File: src/rtl/keypad_pkg.sv
// rtl/keypad_pkg.sv - shared types, key codes and scan-index to mux-select mapping for the keypad scanner
package keypad_pkg;

  localparam int KEY_COUNT = 12;

  typedef enum logic [1:0] {IDLE, SETTLE, SAMPLE} scan_state_t;

  localparam logic [3:0] KEY_CODE_1    = 4'd0;
  localparam logic [3:0] KEY_CODE_2    = 4'd1;
  localparam logic [3:0] KEY_CODE_3    = 4'd2;
  localparam logic [3:0] KEY_CODE_4    = 4'd3;
  localparam logic [3:0] KEY_CODE_5    = 4'd4;
  localparam logic [3:0] KEY_CODE_6    = 4'd5;
  localparam logic [3:0] KEY_CODE_7    = 4'd6;
  localparam logic [3:0] KEY_CODE_8    = 4'd7;
  localparam logic [3:0] KEY_CODE_9    = 4'd8;
  localparam logic [3:0] KEY_CODE_0    = 4'd9;
  localparam logic [3:0] KEY_CODE_STAR = 4'd10;
  localparam logic [3:0] KEY_CODE_HASH = 4'd11;

  // Bank 0 holds indices 0-5, bank 1 holds 6-11; select is {group, bank}.
  function automatic logic [3:0] idx_to_sel(input logic [3:0] k);
    logic [2:0] g;
    logic       bank;
    bank = (k >= 4'd6);
    g    = bank ? 3'(k - 4'd6) : k[2:0];
    return {g, bank};
  endfunction

endpackage

File: src/rtl/keypad_debounce.sv
// rtl/keypad_debounce.sv - single-key lock and scan-count debouncer producing press/release event pulses
module keypad_debounce
  import keypad_pkg::*;
#(
  parameter int DEBOUNCE_SCANS = 3
) (
  input  logic       clk,
  input  logic       rst_n,
  input  logic       clear,
  input  logic       sample,
  input  logic [3:0] k,
  input  logic       key_in,
  output logic       held,
  output logic       evt,
  output logic       evt_release
);

  localparam int CW = $clog2(DEBOUNCE_SCANS + 1);
  localparam logic [CW-1:0] TARGET = CW'(DEBOUNCE_SCANS);

  logic          locked_q, locked_d;
  logic [3:0]    lock_k_q, lock_k_d;
  logic [CW-1:0] cnt_q, cnt_d, cnt_inc;
  logic          held_q, held_d;

  always_ff @(posedge clk or negedge rst_n) begin
    if (!rst_n) begin
      locked_q <= 1'b0;
      lock_k_q <= 4'd0;
      cnt_q    <= '0;
      held_q   <= 1'b0;
    end else begin
      locked_q <= locked_d;
      lock_k_q <= lock_k_d;
      cnt_q    <= cnt_d;
      held_q   <= held_d;
    end
  end

  // With no lock, any sampled key may become the candidate; once locked only that key is evaluated.
  always_comb begin
    locked_d    = locked_q;
    lock_k_d    = lock_k_q;
    cnt_d       = cnt_q;
    held_d      = held_q;
    evt         = 1'b0;
    evt_release = 1'b0;
    cnt_inc     = cnt_q + 1'b1;
    if (clear) begin
      locked_d = 1'b0;
      lock_k_d = 4'd0;
      cnt_d    = '0;
      held_d   = 1'b0;
    end else if (sample && (!locked_q || k == lock_k_q)) begin
      if (!held_q) begin
        if (key_in) begin
          locked_d = 1'b1;
          lock_k_d = k;
          if (cnt_inc == TARGET) begin
            held_d = 1'b1;
            cnt_d  = '0;
            evt    = 1'b1;
          end else begin
            cnt_d = cnt_inc;
          end
        end else begin
          locked_d = 1'b0;
          cnt_d    = '0;
        end
      end else if (!key_in) begin
        if (cnt_inc == TARGET) begin
          held_d      = 1'b0;
          locked_d    = 1'b0;
          cnt_d       = '0;
          evt         = 1'b1;
          evt_release = 1'b1;
        end else begin
          cnt_d = cnt_inc;
        end
      end else begin
        cnt_d = '0;
      end
    end
  end

  assign held = held_q;

endmodule

File: src/rtl/keypad_scan_ctrl.sv
// rtl/keypad_scan_ctrl.sv - keypad scan FSM, scan index and event handshake; KEYPAD_RELEASE_EVT_EN enables release events
module keypad_scan_ctrl
  import keypad_pkg::*;
#(
  parameter int DWELL_CYCLES   = 4,
  parameter int DEBOUNCE_SCANS = 3
) (
  input  logic       clk,
  input  logic       rst_n,
  input  logic       scan_en,
  output logic [3:0] sel_o,
  input  logic       key_in,
  output logic [3:0] key_code_o,
  output logic       key_valid_o,
  input  logic       key_ready_i,
  output logic       key_held_o,
  output logic       overrun_o,
  input  logic       clr_ovr_i,
  output logic       key_release_o
);

  localparam int DW = (DWELL_CYCLES > 2) ? $clog2(DWELL_CYCLES - 1) : 1;
  localparam logic [DW-1:0] DWELL_LAST = DW'(DWELL_CYCLES - 2);
  localparam logic [3:0]    K_LAST     = 4'(KEY_COUNT - 1);

  scan_state_t   state_q, state_d;
  logic [DW-1:0] dwell_q, dwell_d;
  logic [3:0]    k_q, k_d;
  logic          sample, evt, evt_release, new_evt, new_rel, consume;

  always_ff @(posedge clk or negedge rst_n) begin
    if (!rst_n) begin
      state_q <= IDLE;
      dwell_q <= '0;
      k_q     <= 4'd0;
    end else begin
      state_q <= state_d;
      dwell_q <= dwell_d;
      k_q     <= k_d;
    end
  end

  always_comb begin
    state_d = state_q;
    dwell_d = dwell_q;
    k_d     = k_q;
    case (state_q)
      IDLE: begin
        dwell_d = '0;
        k_d     = 4'd0;
        if (scan_en) state_d = SETTLE;
      end
      SETTLE: begin
        if (dwell_q == DWELL_LAST) begin
          state_d = SAMPLE;
          dwell_d = '0;
        end else begin
          dwell_d = dwell_q + 1'b1;
        end
      end
      SAMPLE: begin
        state_d = SETTLE;
        k_d     = (k_q == K_LAST) ? 4'd0 : k_q + 4'd1;
      end
      default: state_d = IDLE;
    endcase
    if (!scan_en) begin
      state_d = IDLE;
      dwell_d = '0;
      k_d     = 4'd0;
    end
  end

  assign sel_o  = (state_q == IDLE) ? 4'd0 : idx_to_sel(k_q);
  assign sample = (state_q == SAMPLE) && scan_en;

  keypad_debounce #(.DEBOUNCE_SCANS(DEBOUNCE_SCANS)) u_debounce (
    .clk        (clk),
    .rst_n      (rst_n),
    .clear      (!scan_en),
    .sample     (sample),
    .k          (k_q),
    .key_in     (key_in),
    .held       (key_held_o),
    .evt        (evt),
    .evt_release(evt_release)
  );

`ifdef KEYPAD_RELEASE_EVT_EN
  assign new_evt = evt;
  assign new_rel = evt_release;
`else
  assign new_evt = evt & ~evt_release;
  assign new_rel = 1'b0;
`endif

  assign consume = key_valid_o & key_ready_i;

  // A new event may replace one consumed on the same edge; otherwise a pending event wins and flags overrun.
  always_ff @(posedge clk or negedge rst_n) begin
    if (!rst_n) begin
      key_valid_o <= 1'b0;
      key_code_o  <= 4'd0;
      overrun_o   <= 1'b0;
    end else begin
      if (consume) key_valid_o <= 1'b0;
      if (new_evt && (!key_valid_o || consume)) begin
        key_valid_o <= 1'b1;
        key_code_o  <= k_q;
      end
      if (clr_ovr_i)
        overrun_o <= 1'b0;
      else if (new_evt && key_valid_o && !consume)
        overrun_o <= 1'b1;
    end
  end

`ifdef KEYPAD_RELEASE_EVT_EN
  always_ff @(posedge clk or negedge rst_n) begin
    if (!rst_n)
      key_release_o <= 1'b0;
    else if (new_evt && (!key_valid_o || consume))
      key_release_o <= new_rel;
  end
`else
  assign key_release_o = new_rel;
`endif

endmodule

File: config.mk
export PLATFORM = asap7
export DESIGN_NAME = keypad_scan_ctrl
export DESIGN_NICKNAME = d
export VERILOG_FILES = /design/src/rtl/keypad_pkg.sv /design/src/rtl/keypad_debounce.sv /design/src/rtl/keypad_scan_ctrl.sv
export SDC_FILE = /design/constraint.sdc
export NUM_CORES = 1
export LEC_CHECK = 0
export BUFFER_PORTS_ARGS = -buffer_cell BUFx2_ASAP7_75t_R
export CORE_ASPECT_RATIO = 0.75
export CORE_UTILIZATION = 50
export CORNER = TC
export DETAILED_ROUTE_END_ITERATION = 7
export PLACE_DENSITY_LB_ADDON = 0.12
export SLEW_MARGIN = 30
export SYNTH_ARGS = -nofsm -noshare
export SYNTH_HDL_FRONTEND = slang
export SYNTH_SLANG_ARGS = --single-unit
File: constraint.sdc
# times in ps, capacitances in fF
create_clock -name clk -period 310 [get_ports clk]
set_input_delay 31 -clock clk [delete_from_list [all_inputs] [get_ports clk]]
set_output_delay 31 -clock clk [all_outputs]
set_load 1 [all_outputs]
Yosys cells after proc, flatten, opt, wreduce, memory -nomap -nowiden
Cells that the tools add are included.
W data, S select, Z words.
Cells by class
  add/sub/neg operators: 4
  $lt $le $gt $ge: 1
  equal/unequal tests: 14
  mux-type cells: 45
  bitwise gates (word level): 3
  reductions and logical operators: 16
Operators by type and width (count)
  $mux W4: 7
  $mux W1: 24
  $mux W2: 10
  $ne A3 B3 Y1 const B: 3
  $pmux W2 S2: 2
  $pmux W4 S2: 1
  $eq A2 B2 Y1 const B: 3
  $ne A3 B1 Y1 const B: 2
  $reduce_and A3 Y1: 2
  $logic_and A1 B1 Y1: 5
  $add A2 B1 Y2 const B: 2
  $add A4 B1 Y4 const B: 1
  $eq A4 B4 Y1: 1
  $eq A4 B4 Y1 const B: 1
  $ge A4 B3 Y1 const B: 1
  $ne A2 B1 Y1 const B: 2
  $reduce_bool A2 Y1: 2
  $logic_not A1 Y1: 3
  $mux W3: 1
  $sub A3 B3 Y3 const B: 1
  $and A1 B1 Y1: 2
  $eq A2 B1 Y1 const B: 1
  $logic_not A2 Y1: 1
  $logic_or A1 B1 Y1: 2
  3 further kinds: 3
Word-level totals
  flip-flop bits (word level): 22
  input port bits: 6
  output and inout bits: 12
  word-level logic and storage cells: 93

Logic depth before layout (Yosys ltp)
  depth after elaboration: 13
  gate-level depth with buffers: 6
  depth with buffers taken out: 5

Hierarchy
A second synthesis with hierarchy kept.
Unflattened totals
  cell total of the unflattened synthesis: 155
  area, all modules: 20.981 sq um
Modules (own cells, without submodules)
  keypad_scan_ctrl: times used 1, cells each 87, area an instance 11.737 sq um, seq. area each 5.307 sq um
  keypad_debounce: times used 1, cells each 68, area an instance 9.244 sq um, seq. area each 3.033 sq um

Worst setup path before layout
Ideal clock, no wire load.
  kind: register to register
  from: register k_q[1]
  to: register key_code_o[1]
  setup time: 18.9 ps
  data arrival time: 240.0 ps
  required time: 291.1 ps
  setup slack: 51.0 ps
  stages on the path, launching flop included: 7
  path buffers: 1
  clock period less this slack: 259.0 ps
  cells stage by stage: DFFASRHQNx1 > XOR2x2 > OR4x1 > NAND2x2 > BUFx6f > AO21x1 > OA21x2
Between the ends
  word-level cells in the longest chain between the ends: 8
  elaborated cells on any way between the ends: 10
  those cells by class: 1 x eq/ne; 4 x mux; 2 x bitwise; 3 x reduce/logical
Ends and longest elaborated chain
  start: declaration: RTL line keypad_scan_ctrl.sv:28  | logic [3:0] k_q, k_d;
  start signal: assignment: RTL line keypad_scan_ctrl.sv:39  | k_q <= k_d;
  $eq A4 B4 Y1: RTL line keypad_debounce.sv:54  | end else if (sample && (!locked_q || k == lock_k_q)) begin
  $logic_or A1 B1 Y1: RTL line keypad_debounce.sv:54
  $logic_and A1 B1 Y1: RTL line keypad_debounce.sv:54
  $mux W1: RTL line keypad_debounce.sv:54
  $mux W1: RTL line keypad_debounce.sv:49  | if (clear) begin
  $not A1 Y1: RTL line keypad_scan_ctrl.sv:93  | assign new_evt = evt & ~evt_release;
  $and A1 B1 Y1: RTL line keypad_scan_ctrl.sv:93
  $logic_and A1 B1 Y1: RTL line keypad_scan_ctrl.sv:107  | if (new_evt && (!key_valid_o || consume)) begin
  end signal: assignment: RTL line keypad_scan_ctrl.sv:109  | key_code_o <= k_q;
  end: declaration: RTL line keypad_scan_ctrl.sv:13  | output logic [3:0] key_code_o,
Parallel ways exist; a longest one is shown, timed or not.
A chain may end at the register's enable or synchronous reset.

Final worst setup path
  from: register k_q[1]
  to: output sel_o[2]
Between the ends
  word-level cells in the longest chain between the ends: 3
  elaborated cells on any way between the ends: 4
  those cells by class: 1 x add/sub; 1 x order compare; 2 x mux
Ends and longest elaborated chain
  $ge A4 B3 Y1 or $sub A3 B3 Y3 (tied branches): RTL line keypad_pkg.sv:25, keypad_pkg.sv:26
  $mux W3 *: RTL line keypad_pkg.sv:26  | g = bank ? 3'(k - 4'd6) : k[2:0];
  $mux W4 *: RTL line keypad_scan_ctrl.sv:74  | assign sel_o = (state_q == IDLE) ? 4'd0 : idx_to_sel(k_q);
  end: declaration: RTL line keypad_scan_ctrl.sv:11  | output logic [3:0] sel_o,
Mark *: on every way between the ends. The rest lies on a longest branch, timed or not.

==> qor.csv <==
stage,metric,value,unit
route,routed vias,1322,
layout,area grow syn2layout,20.6,%
setup_path,Worst setup SP type,flop,
sta,slew margin rel.,69.0,%
setup_path,crit-path max cell delay,69,ps
setup_path,Setup Crit Path Kind,reg2out,
sta,setup TNS,0,ps
sta,hold_ws,3.73,ps
cts,Worst-Skew Late Latency,48,ps
setup_path,worst-path fanout max,7,
floorplan,Core Region,33.6,um2
route,M3 Routed Length,150,um
setup_path,family with the most delay on the worst path,buffers and inverters,
route,post-DR vias/cell,6.21,
sta,Slew Limit Fails,0,
setup_path,crit path buf inv count,3,
route,Post-DRT Antenna Nets,0,
sta,Fmax,3410,MHz
floorplan,die height,7.21,um
power,P_leak,17.8,nW
logic_synthesis,Mean Syn Cell Area,0.136,um2
setup_path,worst setup path startpoint,k_q[1],
cts,clock sink total,22,
power,total power draw,0.104,mW
layout,diode count,0,
logic_synthesis,Yosys reg bits,22,
route,drt pass-1 iters,2,
logic_synthesis,Synth Instances,133,
place,HPWL after DPL,241,um
run_status,status,"finished, final reports clean",
logic_synthesis,register area share after synthesis,46.1,%
cts,htree depth,1,
grt,M4 usage,2.47,%
sta,Slew @ Worst Pin,99.1,ps
floorplan,DIE AREA,64.5,um2
sta,RSZ-0062 raised after global routing,false,
cts,Post-CTS Setup Bufs,0,
setup_path,WP data required,279,ps
floorplan,starting density of the core,53.8,%
cts,CTS tree,built,
setup_path,Crit. End Element,primary output,
power,P per Cell Area,4770,mW/mm2
cts,CTS Buf Count,3,
route,"wirelength, routed",317,um
route,WL M2,124,um
setup_path,reg2reg setup slack,45,ps
sta,Setup Skew,4.62,ps
setup_path,worst r2r src,k_q[0],
grt,GR Layer Usage M3,13.5,%
grt,gr usage total,6.60,%
logic_synthesis,Yosys warning count,1,
cts,post-cts resize count,0,
grt,busiest grt layer,M2,
grt,largest net degree at the start of global routing,23,
floorplan,num ports,18,
cts,Max Root-Sink Buffers,2,
grt,total gr overflow,0,
floorplan,Die X,8.94,um
layout,share of cells above drive strength 1,34.5,%
sta,Final min period,293,ps
floorplan,number of core rows,18,
job,Max Cap Viol,0,
route,WL M4,33,um
place,GPL Wtd Cong,0.505,
cts,Hold Buf Count CTS,2,
cts,root buf cell,BUFx2,
setup_path,WP data arrival,262,ps
route,Residual DRC,0,
grt,first-pass GRT wire length,528,um
sta,Hold Fails Final Rpt,0,
route,1st-iter DRT viols,34,
grt,vias in the first global route,1203,
sta,Tcrit/Tclk final,94.5,%
sta,final setup fails,0,
grt,M2 Use GR,14.9,%
logic_synthesis,netlist area before placement,18.1,um2
setup_path,slowest CP cell,DFFASRHQNx1,
setup_path,"Cell Chain, Critical Path",BUFx3 -> INVx1 -> AND3x1 -> AO21x1 -> OA21x2 -> BUFx2,
logic_synthesis,count of cell types in the netlist,26,
cts,clk slew on worst S/H paths,36,ps
layout,nets,184,
route,WL per Instance,1.49,um
hold_path,Hold WC Path Type,in2async,
power,peak supply drop,0.00154,V
place,Port-buffer cells,16,
-- cell usage in the layout, fill, tap and decap left out, drive strengths merged --
cell       instances
OA21              13
AND4               5
BUF               29
OR4                1
TIELO              1
TIEHI             22
OR3                2
AOI21              1
OA211              1
NOR2               6
OAI21              1
AND2               9
INV               23
OR2                2
AO21              11
AND3              10
XOR2               4
DFFASRHQN         22
AO32               7
NAND3              1
OAI22              1
NAND2              5
-- state kept, by name (all words and copies together) (netlist names) --
register,cells
key_valid_o,1
k_q,4
u_debounce.locked_q,1
state_q,2
u_debounce.cnt_q,2
dwell_q,2
key_code_o,4
u_debounce.held,1
overrun_o,1
u_debounce.lock_k_q,4
-- routing by layer --
| layer | up-vias | share of wire, % |
|---|---|---|
| M7 | - | 0 |
| M3 | 83 | 47 |
| M1 | 508 | - |
| M6 | 0 | 0 |
| M2 | 721 | 39 |
| M4 | 10 | 10 |
| M5 | 0 | 2.2 |
-- kinds of logic (layout without fill, tap and decap cells) --
| logic type | after synthesis | in the layout | synth area share, % |
|---|---|---|---|
| AO/OA/AOI/OAI | 35 | 35 | 19.9 |
| XOR/XNOR | 4 | 4 | 3.55 |
| buffers and inverters | 29 | 52 | 8.47 |
| flip-flops | 22 | 22 | 46.1 |
| other | 2 | 23 | 0.484 |
| AND/OR/NAND/NOR | 41 | 41 | 21.5 |
-- report_power, final --
part           internal (mW)  leakage, nW  switching (mW)
Combinational        0.00358         14.2         0.00731
Sequential            0.0469         3.14        0.000718
Clock                 0.0208        0.443          0.0247
Total                 0.0713         17.8          0.0328
-- synthesized netlist by cell type --
cell / instances / area (um2)
INVx1: 23 / 1.01
BUFx2: 4 / 0.292
TIEHIx1: 1 / 0.0437
BUFx6f: 1 / 0.146
BUFx3: 1 / 0.0875
AND4x1: 5 / 0.510
AO21x1: 11 / 0.962
OR4x1: 1 / 0.102
OAI21x1: 1 / 0.117
OA21x2: 13 / 1.33
TIELOx1: 1 / 0.0437
AND3x2: 1 / 0.102
NAND3x1: 1 / 0.160
OAI22x1: 1 / 0.146
NOR2x1: 6 / 0.525
DFFASRHQNx1: 22 / 8.34
NAND2x1: 3 / 0.262
AO32x1: 7 / 0.816
AND3x1: 9 / 0.787
XOR2x2: 4 / 0.642
AOI21x1: 1 / 0.117
NAND2x2: 2 / 0.292
AND2x2: 9 / 0.787
OR2x2: 2 / 0.175
OA211x2: 1 / 0.117
OR3x1: 2 / 0.175
-- layout make-up --
| cell class | count | area [um2] |
|---|---|---|
| clock buffer | 4 | 0.394 |
| tap | 36 | 1.05 |
| sequential | 22 | 8.34 |
| multi-input combinational | 80 | 8.12 |
| tie | 23 | 1.01 |
| inverter | 23 | 1.01 |
| timing repair buffer | 25 | 1.90 |
| fill | 195 | 11.8 |
-- final timing paths --
path	endpoint	cells after the start
hold reg to reg	state_q[1]	1
hold / removal	u_debounce.cnt_q[0]	2
min in group clk	state_q[0]	2
max in group asynchronous	dwell_q[1]	2
setup reg to reg	u_debounce.cnt_q[1]	5
setup / recovery	sel_o[2]	6
-- per-stage QoR --
stage	cell area (um2)	instances	worst slack, ps	utilization (%)
after CTS	21.7	211	16.3	64.5
after detailed placement	21.1	205	47.0	62.9
after floorplan	19.0	154	51.0	-
after global routing	21.8	213	7.15	64.9
after global placement	21.1	205	52.8	62.9
final	21.8	213	17.0	64.9
Power figures use the tool's default switching activity.
